## src/rtl/booth_mult_arbiter_pkg.sv

```systemverilog
// Package booth_arb_defs: shared definitions for the Booth multiplier arbiter.
//   state_t : FSM state encoding (IDLE=0, LOAD=1, RUN=2, DONE=3)
//   clog2   : index width helper; returns at least 1 so that a 1-requester
//             build still gets a legal vector width.
package booth_arb_defs;

   typedef enum logic [1:0] {
      IDLE = 2'd0,
      LOAD = 2'd1,
      RUN  = 2'd2,
      DONE = 2'd3
   } state_t;

   function automatic int unsigned clog2(input int unsigned n);
      int unsigned r;
      r = 0;
      for (int unsigned i = 0; i < 31; i++) begin
         if ((32'd1 << i) < n) r = i + 1;
      end
      return (r == 0) ? 1 : r;
   endfunction

endpackage

```

## src/rtl/booth_mult_arbiter_rr_arbiter.sv

```systemverilog
// rr_arbiter: combinational round-robin picker.
//   req     in  NREQ         request levels
//   pointer in  clog2(NREQ)  highest-priority index this round
//   grant   out NREQ         one-hot winner (all zero when req is zero)
//   index   out clog2(NREQ)  winner index (0 when req is zero)
module rr_arbiter
   import booth_arb_defs::*;
#(
   parameter int unsigned NREQ = 4
) (
   input  logic [NREQ-1:0]        req,
   input  logic [clog2(NREQ)-1:0] pointer,
   output logic [NREQ-1:0]        grant,
   output logic [clog2(NREQ)-1:0] index
);

   localparam int unsigned IDW = clog2(NREQ);

   logic              found;
   logic [IDW-1:0]    cand;

   // Scan from the pointer upwards, wrapping modulo NREQ; first hit wins.
   always_comb begin
      grant = '0;
      index = '0;
      found = 1'b0;
      cand  = '0;
      for (int unsigned i = 0; i < NREQ; i++) begin
         cand = IDW'((32'(pointer) + i) % NREQ);
         if (!found && req[cand]) begin
            found       = 1'b1;
            grant[cand] = 1'b1;
            index       = cand;
         end
      end
   end

endmodule

```

## src/rtl/booth_mult_arbiter.sv

```systemverilog
// booth_mult_arbiter: shares one radix-4 Booth multiplier between NREQ clients.
//   clk, reset            clock, synchronous active-high reset
//   req                   per-requester request level
//   mplier_in, mpcand_in  packed operands, slice i belongs to req[i]
//   ack                   one-cycle completion pulse to the granted requester
//   result, err           product (or 0 with err=1 on watchdog timeout)
//   busy                  high outside IDLE
//   grant_id              current or last granted requester
//   mul_mplier/mpcand     latched operands to the multiplier
//   mul_reset, mul_go     multiplier load strobe and run enable
//   mul_pdt, mul_over     multiplier product and completion flag
module booth_mult_arbiter
   import booth_arb_defs::*;
#(
   parameter int unsigned NREQ    = 4,
   parameter int unsigned WIDTH   = 8,
   parameter int unsigned TIMEOUT = 32
) (
   input  logic                    clk,
   input  logic                    reset,
   input  logic [NREQ-1:0]         req,
   input  logic [NREQ*WIDTH-1:0]   mplier_in,
   input  logic [NREQ*WIDTH-1:0]   mpcand_in,
   output logic [NREQ-1:0]         ack,
   output logic [2*WIDTH-1:0]      result,
   output logic                    err,
   output logic                    busy,
   output logic [clog2(NREQ)-1:0]  grant_id,
   output logic [WIDTH-1:0]        mul_mplier,
   output logic [WIDTH-1:0]        mul_mpcand,
   output logic                    mul_reset,
   output logic                    mul_go,
   input  logic [2*WIDTH-1:0]      mul_pdt,
   input  logic                    mul_over
);

   localparam int unsigned IDW = clog2(NREQ);
   localparam int unsigned CW  = clog2(TIMEOUT);

   state_t          state, next_state;
   logic [IDW-1:0]  ptr;
   logic [IDW-1:0]  win_idx;
   logic [NREQ-1:0] win_grant;
   logic [CW-1:0]   wd_cnt;
   logic            timed_out;
   logic            any_req;

   rr_arbiter #(.NREQ(NREQ)) u_rr (
      .req     (req),
      .pointer (ptr),
      .grant   (win_grant),
      .index   (win_idx)
   );

   assign any_req   = |win_grant;
   assign timed_out = (wd_cnt == CW'(TIMEOUT - 1));

   always_comb begin
      next_state = state;
      ack        = '0;
      busy       = (state != IDLE);
      mul_go     = 1'b0;
      mul_reset  = reset;
      case (state)
         IDLE: if (any_req) next_state = LOAD;
         LOAD: begin
            mul_reset  = 1'b1;
            next_state = RUN;
         end
         RUN: begin
            mul_go = 1'b1;
            if (mul_over || timed_out) next_state = DONE;
         end
         DONE: begin
            ack[grant_id] = 1'b1;
            next_state    = IDLE;
         end
         default: next_state = IDLE;
      endcase
   end

   always_ff @(posedge clk) begin
      if (reset) begin
         state      <= IDLE;
         ptr        <= '0;
         grant_id   <= '0;
         mul_mplier <= '0;
         mul_mpcand <= '0;
         result     <= '0;
         err        <= 1'b0;
         wd_cnt     <= '0;
      end else begin
         state <= next_state;
         case (state)
            IDLE: begin
               if (any_req) begin
                  grant_id   <= win_idx;
                  mul_mplier <= mplier_in[32'(win_idx) * WIDTH +: WIDTH];
                  mul_mpcand <= mpcand_in[32'(win_idx) * WIDTH +: WIDTH];
               end
            end
            LOAD: wd_cnt <= '0;
            RUN: begin
               wd_cnt <= wd_cnt + 1'b1;
               // A completion in the last watchdog cycle still counts as success.
               if (mul_over) begin
                  result <= mul_pdt;
                  err    <= 1'b0;
               end else if (timed_out) begin
                  result <= '0;
                  err    <= 1'b1;
               end
            end
            DONE: ptr <= (grant_id == IDW'(NREQ - 1)) ? '0 : grant_id + 1'b1;
            default: ;
         endcase
      end
   end

endmodule

```

## config.mk

```make
export PLATFORM = asap7
export DESIGN_NAME = booth_mult_arbiter
export DESIGN_NICKNAME = d
export VERILOG_FILES = /design/src/rtl/booth_mult_arbiter_pkg.sv /design/src/rtl/booth_mult_arbiter_rr_arbiter.sv /design/src/rtl/booth_mult_arbiter.sv
export SDC_FILE = /design/constraint.sdc
export NUM_CORES = 1
export LEC_CHECK = 0
export ABC_AREA = 1
export BUFFER_PORTS_ARGS = -buffer_cell BUFx4_ASAP7_75t_R
export CAP_MARGIN = 20
export CORE_UTILIZATION = 51
export CORNER = WC
export CTS_BUF_LIST = BUFx16f_ASAP7_75t_R
export DETAILED_ROUTE_END_ITERATION = 8
export PLACE_DENSITY = 0.91
export SETUP_SLACK_MARGIN = 40.0
export SLEW_MARGIN = 25
export SYNTH_ARGS = -nofsm -noshare
export SYNTH_HDL_FRONTEND = slang
export SYNTH_SLANG_ARGS = --single-unit
```

## constraint.sdc

```tcl
# times in ps, capacitances in fF
create_clock -name clk -period 606 [get_ports clk]
set_input_delay 121.2 -clock clk [delete_from_list [all_inputs] [get_ports clk]]
set_output_delay 121.2 -clock clk [all_outputs]
set_load 1 [all_outputs]
```

# Yosys cells after proc, flatten, opt, wreduce, memory -nomap -nowiden
# Index checks and enable logic that the tools add are counted.
# classes
add_sub_neg,5
n_lt_le_gt_ge,10
eq_ne,7
n_shift,2
mux,41
n_bitwise,3
n_reduce_logical,20
# ops
operator,count
32-bit by 6-bit variable part select with 8-bit output,2
16-bit two-way mux,2
4-bit two-way mux,5
1-bit two-way mux,16
"2-bit by 3-bit < comparator with 1-bit output, second input constant",5
2-bit two-way mux,7
4-bit bitwise OR,3
1-bit demux with 2-bit select,5
"2-bit by 1-bit greater-or-equal comparator with 1-bit output, second input constant",5
5-bit case mux with 2 select lines,1
1-bit binary-select mux with 2-bit select,4
1-bit logical AND,8
2-bit case mux with 4 select lines,1
"2-bit equality test, second input constant",3
2-bit AND reduction,3
2-bit nonzero test,3
"5-bit by 1-bit adder with 5-bit output, second input constant",1
"5-bit equality test, second input constant",1
"2-bit by 1-bit adder with 2-bit output, second input constant",2
"2-bit adder, second input constant",2
"2-bit inequality test, second input constant",2
4-bit OR reduction,1
1-bit logical NOT,3
"2-bit by 1-bit equality test with 1-bit output, second input constant",1
2 further kinds,2
# word_totals
regBits,44
out_inout_bits,42
elab_cells,96

# Depth between registers and ports, before layout
# Gate-level depths: netlist of the first run.
# depth
word_depth,15
depth_mapped,13
depth_no_buf,12

# Modules after synthesis
# A second synthesis of the first run with hierarchy kept.
# hier_totals
hier_cells,417
area_unflattened_um2,47.852
# modules_own_cells
module,n_inst,cells_each,area_per_inst_um2
booth_mult_arbiter,1,345,40.051
rr_arbiter,1,72,7.800

# Worst setup path before layout of the first run
# OpenSTA, ideal clock, no wires.
# synth_timing
path_type,reg2reg
start,register ptr[0]
end,register mul_mplier[0]
setup_time_ps,30.0
arrival_time_ps,483.7
required_time_ps,576.0
setup_slack_ps,92.3
stages_incl_launch_ff,14
path_cell_list,DFFHQNx1 -> INVx2 -> NAND2x1 -> AOI21x1 -> NOR2x2 -> OAI21x1 -> NOR2x2 -> INVx1 -> NAND2x1 -> NAND2x1 -> BUFx6f -> INVx4 -> BUFx6f -> AOI21x1
# synth_via
elab_chain_cells,14
word_cells_on_any_way,54
classes_between,add/sub (3); order compare (8); shift (1); mux (27); bitwise (3); reduce/logical (12)
# synth_lines
item,line,source
start: declaration,booth_mult_arbiter.sv:41,logic [IDW-1:0] ptr;
start signal: assignment,booth_mult_arbiter.sv:114,DONE: ptr <= (grant_id == IDW'(NREQ - 1)) ? '0 : grant_id + 1'b1;
"parallel branches: the longest is 14 deep, another holds 2-bit by 3-bit < comparator with 1-bit output",n/a,
end signal: assignment,booth_mult_arbiter.sv:98,mul_mplier <= mplier_in[32'(win_idx) * WIDTH +: WIDTH];
end: declaration,booth_mult_arbiter.sv:29,"output logic [WIDTH-1:0] mul_mplier,"
# Several ways; the timed one is not identified. The select of a mux whose other input is x is not followed.
# A chain may end at the register's enable or synchronous reset.

# Worst setup path after layout of the first run
# layout_timing
start,register ptr[0]
end,register mul_mplier[3]
# The elaborated chain is that of the path after synthesis.

==> qor.txt, run 1 <==
WS Path Type - flip-flop to flip-flop
maxcap violations - 0
CTS tree - built
Lkg Pwr - 874.3 nW
syn_nets - 509
GR Layer Usage M3 - 0.1769
Mapped Area - 50.01 sq um
core outline area - 95.53 sq um
Final #Nets - 630
top cell types by occurrence after synthesis - INVx1 (72), AOI21x1 (56), DFFHQNx1 (44)
vias per cell - 6.156
Min Clock Period, post-route - 549.7 ps
share of layout cells above drive strength 1 - 0.3658
Clock Sink Count - 44
Die H - 11.90 um
Hold Crit Class - flip-flop to flip-flop
status - completed
# diodes - 0
Syn Inst Count - 422
Data required, critical path - 640 ps
most common cell in the netlist - INVx1
unique cell type count in the Yosys netlist - 27
DR WL/cell - 1.635 um
deepest clock path buffer count - 2
# IOs - 129
DP Area - 63.32 sq um
Clock Latency Late Sink - 55 ps
DR vias - 3792
CP arrival - 584 ps
port bufs - 128
DRT Wirelength - 1007 um
Row Count - 36
Slew HR - 0.5031
area grow syn2layout - 31.63%
total CTS buffers - 5
maximum clock rate - 1819 MHz
largest net degree at the start of global routing - 34
M4 Use GR - 0.05813
M3 WL - 452 um
hpwl dp - 858.1 um
largest cells by area after synthesis - DFFHQNx1 (26%), AOI21x1 (13%), NAND3x1 (11%), OAI21x1 (9.3%), NOR2x1 (6.6%)
clock skew - 2.848 ps
Most Crowded Layer GR - M2
cell taking the most area after synthesis - DFFHQNx1
vias in the first global route - 3793
Worst VDD drop - 0.001756 V
fin area - 65.83 sq um
unrepaired setup endpoints after global routing - true
post-synth top area share - 0.2566
Total GRT Usage - 0.09334
DRC - 0
Total Die Area - 141.7 sq um
pwr dens - 4199 nW/um^2
die width - 11.90 um
Pre-Repair DR Iteration Count - 3
M2 wire length - 372 um
Seq/Total Area, Yosys - 0.2566
crit end category - flip-flop
count of final hold-check violations - 0
Yosys Warn Count - 1
Most used DFF post-synth - DFFHQNx1
Total Neg Setup Slack - 0 ps
GR Overflow Total - 0
syn_area_per_cell - 0.1185 sq um
ANT nets after route - 0
GRT M2 Usage - 0.2013
final setup fails - 0
number of synthesized register bits - 44
clock transition at the registers of the reported paths - 15 ps
Initial DRC Count - 62
crit share post-route - 0.9070
GPL Wtd Cong - 0.5558
Starting Density - 0.5235
Slew Limit Fails - 0
Worst Setup Start Kind - flip-flop
worst-margin pin slew - 159.0 ps
M4 Routed Length - 152 um
first-pass GRT wire length - 1729 um
ys async rst share - 0
H-tree depth - 2
critical path peak fanout - 32
Root Buffer - BUFx16f
## cell type report
cell class	instances	area [sq um]
flip-flops and latches	44	12.83
fillers	450	29.70
well taps	72	2.100
inverters	76	3.426
multi-input cells	269	30.57
repair buffers	147	15.12
clock buffers	5	1.604
clock inverters	3	0.1750
## cell usage in the layout (no fill, tap or decap), types with 2 or more instances in the layout
cell type  netlist  routed
AO21x1          23      23
BUFx2           16       7
NOR2x1          38      38
BUFx4            0     128
BUFx16f          0       5
BUFx6f           2       6
INVx1           72      72
AOI21x1         56      56
OAI22x1         16      16
NAND2x1         15      14
INVx2            2       5
DFFHQNx1        44      44
NAND3x1         33      33
AND3x1           7       7
NOR2x2           4       4
OA211x2          6       6
OAI21x1         40      40
BUFx4f           4       2
BUFx3            9       3
NAND2x2          4       5
AND2x2          22      22
## final timing paths
path | cells past startpoint | endpoint | startpoint | slack [ps]
worst max register to register | 11 | mul_mplier[3] | ptr[0] | 56
worst max-delay path | 11 | mul_mplier[3] | ptr[0] | 56
worst min-delay path | 2 | mul_mplier[6] | mul_mplier[6] | 98
worst min register to register | 2 | mul_mplier[6] | mul_mplier[6] | 98
## critical path, cell delays in order (launching register included)
cell and delay (ps):
DFFHQNx1 88, BUFx4f 54, XOR2x2 72, NOR2x1 28
OAI21x1 50, NOR2x2 44, NOR2x2 19, BUFx8 58
OAI21x1 27, AOI21x1 25, NOR2x1 29, AOI21x1 20
## flip-flops by register name, summed over array words and instances, names as in the netlist
signal and count:
err 1, grant_id 2, mul_mpcand 8, mul_mplier 8, ptr 2, result 16
state 2, wd_cnt 5
## layer usage
metal | vias up | share of wire
M4 | 42 | 0.15
M3 | 229 | 0.45
M2 | 1916 | 0.37
M6 | 0 | 0
M7 | - | 0
M1 | 1605 | -
M5 | 0 | 0.030
## cell families after synthesis
logic type,share of synthesized area
compound gates,0.3294
xor+xnor,0.006414
buf+inv,0.1332
flops,0.2566
simple gates,0.2743
## where the power goes
part	total (mW)	internal, mW	switching [mW]
Combinational	0.119	0.0549	0.0631
Sequential	0.0872	0.0817	0.00540
Clock	0.0706	0.0454	0.0251
## through the flow
| stage | cells | setup WS (ps) | utilization | hold WS (ps) | power [mW] |
|---|---|---|---|---|---|
| after floorplan | 422 | 92.26 | - | 95.14 | 0.1742 |
| after global placement | 600 | 44.53 | 0.6601 | 97.42 | 0.2025 |
| after detailed placement | 602 | 30.97 | 0.6629 | 97.61 | 0.2044 |
| after CTS | 612 | 40.70 | 0.6845 | 98.46 | 0.2761 |
| after global routing | 616 | 40.05 | 0.6891 | 104.8 | 0.2861 |
| final | 616 | 56.34 | 0.6891 | 97.95 | 0.2764 |
## repair_timing
action	CTS	global route
resized for setup	1	3
pin swaps	0	2
setup endpoints to repair	17	16
setup buffers	2	4
hold buffers	0	0
Note: power is estimated with default switching activity, not from simulation.
==> run 2: changes to the inputs <==
CAP_MARGIN = 0   (was 20)
CORE_MARGIN = 1.2   (was default)
==> run 2 against run 1 <==
Compared with the run above: flip-flop and latch count unchanged; clock skew about the same; non-clock buffer count increased by 6; clock-buffer cell count unchanged; register-to-register slack worse by 2 ps; combinational power is essentially flat; clock power decreased by 0.7%; global-route usage shrank 0.41 points; worst setup slack worse by 1.8 ps; routed wire length grew 9.4%; sequential share of layout area shrank 0.21 points; via count grew 3.4%; critical path type unchanged; critical endpoint is now mul_mplier[0]; highest routed layer unchanged.
==> qor.txt, run 2 (same netlist as run 1, synthesis figures left out) <==
critical path peak fanout - 15 (was 32)
die width - 12.30 um (was 11.90 um)
CP bufs+invs - 2 (unchanged)
GR Overflow Total - 0 (unchanged)
Hold Slack - 98.91 ps (was 97.95 ps)
commonest cells after routing, fill and taps aside - BUFx4 (128), INVx1 (72), AOI21x1 (56), DFFHQNx1 (44), OAI21x1 (40) (unchanged)
DR vias - 3922 (was 3792)
CP arrival - 584 ps (about the same)
Root Buffer - BUFx16f (unchanged)
pwr dens - 4183 nW/um^2 (was 4199 nW/um^2)
Worst Setup Start Kind - flip-flop (unchanged)
status - completed (unchanged)
# diodes - 0 (unchanged)
M2 wire length - 411 um (was 372 um)
ANT nets after route - 0 (unchanged)
crit end category - flip-flop (unchanged)
Hold Path Depth - 2 (unchanged)
Largest register FFs - 16 (unchanged)
DR WL/cell - 1.772 um (was 1.635 um)
Reg with most FFs - result (unchanged)
area grow syn2layout - 33.06% (was 31.63%)
unrepaired setup endpoints after global routing - true (unchanged)
CTS tree - built (unchanged)
Slew Limit Fails - 0 (unchanged)
Total Neg Setup Slack - 0 ps (unchanged)
DP Area - 63.31 sq um (was 63.32 sq um)
Total Die Area - 151.3 sq um (was 141.7 sq um)
total CTS buffers - 5 (unchanged)
hpwl dp - 906.5 um (was 858.1 um)
Pre-Repair DR Iteration Count - 3 (unchanged)
Slew HR - 0.4947 (was 0.5031)
deepest clock path buffer count - 2 (unchanged)
vias per cell - 6.305 (was 6.156)
worst-margin pin slew - 161.7 ps (was 159.0 ps)
Final #Nets - 636 (was 630)
# IOs - 129 (unchanged)
Row Count - 36 (unchanged)
Lkg Pwr - 893.9 nW (was 874.3 nW)
M3 WL - 514 um (was 452 um)
Data required, critical path - 639 ps (was 640 ps)
Starting Density - 0.5235 (unchanged)
count of final hold-check violations - 0 (unchanged)
clock transition at the registers of the reported paths - 15 ps (about the same)
first-pass GRT wire length - 1792 um (was 1729 um)
critical path's top delay family - simple AND/OR/NAND/NOR gates (was compound AO/OA/AOI/OAI gates)
CP max stage delay - 104 ps (was 88 ps)
Worst VDD drop - 0.001882 V (was 0.001756 V)
most common cell after layout, fill and taps aside - BUFx4 (unchanged)
largest net degree at the start of global routing - 34 (unchanged)
final std cells w/o fill - 622 (was 616)
core outline area - 95.53 sq um (unchanged)
CP Cell Sequence - BUFx2 -> XOR2x2 -> NOR2x1 -> OAI21x1 -> NOR2x2 -> NOR2x2 -> BUFx6f -> OAI21x1 -> AOI21x1 -> NOR2x1 -> AOI21x1 (was BUFx4f -> XOR2x2 -> NOR2x1 -> OAI21x1 -> NOR2x2 -> NOR2x2 -> BUFx8 -> OAI21x1 -> AOI21x1 -> NOR2x1 -> AOI21x1)
cell depth of the worst setup path - 11 (unchanged)
Total GRT Usage - 0.08929 (was 0.09334)
Crit-path slowest cell - DFFHQNx1 (unchanged)
M4 Routed Length - 150 um (was 152 um)
WS Path Type - flip-flop to flip-flop (unchanged)
Hold Crit Class - flip-flop to flip-flop (unchanged)
Clock Latency Late Sink - 55 ps (about the same)
crit share post-route - 0.9100 (was 0.9070)
total power - 0.2784 mW (was 0.2764 mW)
final setup fails - 0 (unchanged)
biggest regs - result (16), mul_mpcand (8), mul_mplier (8) (unchanged)
DRC - 0 (unchanged)
H-tree depth - 2 (unchanged)
Worst R2R Path Depth - 11 (unchanged)
DRT Wirelength - 1102 um (was 1007 um)
Placed Cells - 600 (was 602)
vias in the first global route - 3905 (was 3793)
fin area - 66.54 sq um (was 65.83 sq um)
Clock Sink Count - 44 (unchanged)
GPL Wtd Cong - 0.5748 (was 0.5558)
port bufs - 128 (unchanged)
clock skew - 2.860 ps (was 2.848 ps)
Die H - 12.30 um (was 11.90 um)
Initial DRC Count - 46 (was 62)
maximum clock rate - 1813 MHz (was 1819 MHz)
share of layout cells above drive strength 1 - 0.3727 (was 0.3658)
maxcap violations - 0 (unchanged)
Min Clock Period, post-route - 551.5 ps (was 549.7 ps)
[run 2: cell types whose count changed in the layout (fill, tap and decap cells not counted), sizes merged]
cell / before / now
BUF: 152 / 158
[run 2: power breakdown]
part | total (mW) | switching (mW) | internal, mW
Sequential | 0.0873 | 0.00546 | 0.0817
Clock | 0.0701 | 0.0247 | 0.0454
Combinational | 0.121 | 0.0644 | 0.0559
[run 2: final timing paths]
check	from	endpoint	slack, ps
hold / removal	mul_mpcand[3]	mul_mpcand[3]	99
setup reg to reg	ptr[0]	mul_mplier[0]	55
setup / recovery	ptr[0]	mul_mplier[0]	55
hold reg to reg	mul_mpcand[3]	mul_mpcand[3]	99
[run 2: worst min-delay path: cells and delay by family (launching register included)]
kind           cells  cell delay (ps)
AO/OA/AOI/OAI      2               44
flip-flops         1               74
[run 2: timing repair]
action                                  in CTS  in global routing
pin swaps                                    1                  3
hold buffers                                 0                  0
gates cloned                                 0                  2
setup buffers                                2                 10
endpoints found under the hold margin        0                  0
endpoints found under the setup margin      17                 16
resized for setup                            1                  7
[run 2: area by class of cell]
class / instances / area (sq um)
clock buffer: 5 / 1.604
clock inverter: 3 / 0.1750
fill: 468 / 28.99
inverter: 76 / 3.426
multi-input combinational: 269 / 30.57
sequential: 44 / 12.83
tap: 72 / 2.100
timing repair buffer: 153 / 15.83
[run 2: through the flow]
stage               utilization  worst slack [ps]
floorplan                     -             92.26
global placement         0.6600             37.04
detailed placement       0.6627             26.07
CTS                      0.6850             43.72
global route             0.6966             37.34
finish                   0.6966             54.55
[run 2: metal layers]
| metal | GRT usage | share of wire |
|---|---|---|
| M7 | 0 | 0 |
| M6 | 0 | 0 |
| M5 | 0.01475 | 0.023 |
| M4 | 0.06091 | 0.14 |
| M3 | 0.1741 | 0.47 |
| M2 | 0.1866 | 0.37 |
==> run 3: changes to the inputs <==
MAX_ROUTING_LAYER = M5   (was default)
==> run 3 against run 2 <==
Compared with the run above: worst setup slack got worse by 0.070 ps; cell count fell by 0.16%; critical path depth rose by 2; flip-flop and latch count did not move; core utilization fell by 0.14 points; design area fell by 0.20%; die area did not move; sequential power barely moved; routed wire length fell by 3.4%; clock-buffer cell count did not move; clock skew fell by 0.16 ps; total power fell by 0.15%; critical endpoint is now mul_mplier[2]; largest cell class unchanged.
==> qor.txt, run 3 (same netlist as run 1, synthesis figures left out) <==
H-tree depth - 2 (unchanged)
first-pass GRT wire length - 1761 um (was 1792 um)
critical path peak fanout - 32 (was 15)
Data required, critical path - 651 ps (was 639 ps)
flop2flop setup slack - 54 ps (was 55 ps)
crit end category - flip-flop (unchanged)
Placed Cells - 601 (was 600)
GPL Wtd Cong - 0.6544 (was 0.5748)
M4 Use GR - 0.05561 (was 0.06091)
final setup fails - 0 (unchanged)
Final #Nets - 635 (was 636)
deepest clock path buffer count - 2 (unchanged)
Pre-Repair DR Iteration Count - 3 (unchanged)
# diodes - 0 (unchanged)
total CTS buffers - 5 (unchanged)
CP arrival - 597 ps (was 584 ps)
fin area - 66.41 sq um (was 66.54 sq um)
vias in the first global route - 3835 (was 3905)
ANT nets after route - 0 (unchanged)
count of final hold-check violations - 0 (unchanged)
biggest regs - result (16), mul_mpcand (8), mul_mplier (8) (unchanged)
crit path from - ptr[0] (unchanged)
unrepaired setup endpoints after global routing - false (was true)
most common cell after layout, fill and taps aside - BUFx4 (unchanged)
final std cells w/o fill - 621 (was 622)
Starting Density - 0.5235 (unchanged)
core outline area - 95.53 sq um (unchanged)
share of layout cells above drive strength 1 - 0.3716 (was 0.3727)
largest net degree at the start of global routing - 34 (unchanged)
vias per cell - 6.296 (was 6.305)
Worst R2R Path Depth - 13 (was 11)
Most Crowded Layer GR - M2 (unchanged)
WS Path Type - flip-flop to flip-flop (unchanged)
Largest register FFs - 16 (unchanged)
DRC - 0 (unchanged)
die width - 12.30 um (unchanged)
Slew Limit Fails - 0 (unchanged)
hold_buf cts - 0 (unchanged)
worst-margin pin slew - 163.2 ps (was 161.7 ps)
Total Neg Setup Slack - 0 ps (unchanged)
reg2reg end - mul_mplier[2] (was mul_mplier[0])
Min Clock Period, post-route - 551.5 ps (about the same)
Reg with most FFs - result (unchanged)
dpl ws - 14.03 ps (was 26.07 ps)
Row Count - 36 (unchanged)
commonest cells after routing, fill and taps aside - BUFx4 (128), INVx1 (72), AOI21x1 (56), DFFHQNx1 (44), OAI21x1 (40) (unchanged)
hpwl dp - 884.9 um (was 906.5 um)
total power - 0.2779 mW (was 0.2784 mW)
CP endpoint - mul_mplier[2] (was mul_mplier[0])
final core utilization - 0.6952 (was 0.6966)
Hold Crit Class - flip-flop to flip-flop (unchanged)
DR WL/cell - 1.713 um (was 1.772 um)
maximum clock rate - 1813 MHz (about the same)
crit share post-route - 0.9101 (was 0.9100)
Lkg Pwr - 890.9 nW (was 893.9 nW)
area grow syn2layout - 32.80% (was 33.06%)
Total GRT Usage - 0.1134 (was 0.08929)
port bufs - 128 (unchanged)
DRT Wirelength - 1064 um (was 1102 um)
GR Layer Usage M3 - 0.1643 (was 0.1741)
Total Die Area - 151.3 sq um (unchanged)
CTS tree - built (unchanged)
DR vias - 3910 (was 3922)
pwr dens - 4185 nW/um^2 (was 4183 nW/um^2)
GRT M2 Usage - 0.1917 (was 0.1866)
clock transition at the registers of the reported paths - 15 ps (about the same)
Die H - 12.30 um (unchanged)
worst r2r src - ptr[0] (unchanged)
Hold Path Depth - 2 (unchanged)
DP Area - 63.39 sq um (was 63.31 sq um)
Clock Latency Late Sink - 55 ps (about the same)
Hold Slack - 98.58 ps (was 98.91 ps)
Initial DRC Count - 26 (was 46)
Worst Setup Start Kind - flip-flop (unchanged)
post-route setup slack - 54.48 ps (was 54.55 ps)
Worst VDD drop - 0.002131 V (was 0.001882 V)
Slew HR - 0.4900 (was 0.4947)
status - completed (unchanged)
Clock Sink Count - 44 (unchanged)
Root Buffer - BUFx16f (unchanged)
GR Overflow Total - 0 (unchanged)
maxcap violations - 0 (unchanged)
# IOs - 129 (unchanged)
clock skew - 2.704 ps (was 2.860 ps)
[run 3: cell types whose count changed in the layout (fill, tap and decap cells not counted), sizes merged]
cell	previous run	this run
BUF	158	157
[run 3: what timing repair did]
action,CTS,global route
pin swaps,2,1
setup buffers,6,5
resized for setup,3,3
setup endpoints to repair,17,16
cloned,0,1
[run 3: final cells by class]
class | instances | area [sq um]
clock inverters | 3 | 0.1750
repair buffers | 152 | 15.70
clock buffers | 5 | 1.604
inverters | 76 | 3.426
flip-flops and latches | 44 | 12.83
multi-input cells | 269 | 30.57
fillers | 460 | 29.12
well taps | 72 | 2.100
[run 3: worst min-delay path by stage]
| stage | start | to | slack [ps] |
|---|---|---|---|
| 4_1_cts | mul_mpcand[3] | mul_mpcand[3] | 99 |
| 3_3_place_gp | mul_mpcand[3] | mul_mpcand[3] | 97 |
| 2_1_floorplan | mul_mpcand[0] | mul_mpcand[0] | 95 |
| 6_report | mul_mpcand[3] | mul_mpcand[3] | 99 |
| 5_1_grt | mul_mpcand[6] | mul_mpcand[6] | 103 |
| 3_5_place_dp | mul_mpcand[3] | mul_mpcand[3] | 98 |
[run 3: worst max-delay path, cell delays in order, from the launching register on]
cell and delay, ps:
DFFHQNx1 107, BUFx6f 48, NAND2x2 23, AOI21x1 28, NOR2x2 32, OAI21x1 45
OAI21x1 32, BUFx6f 36, INVx3 10, BUFx8 57, OAI21x1 36, AOI21x1 23
NOR2x1 30, AOI21x1 17
[run 3: metal layers]
layer	vias to the layer above	wire length, um	part of all wire
M7	-	0	0
M6	0	0	0
M5	0	28	0.026
M4	45	152	0.14
M3	259	479	0.45
M2	1991	403	0.38
M1	1615	-	-
[run 3: report_power, final]
| group | switching, mW | internal [mW] |
|---|---|---|
| sequential | 0.00546 | 0.0817 |
| combinational | 0.0641 | 0.0553 |
| clock | 0.0251 | 0.0454 |
| total | 0.0947 | 0.182 |
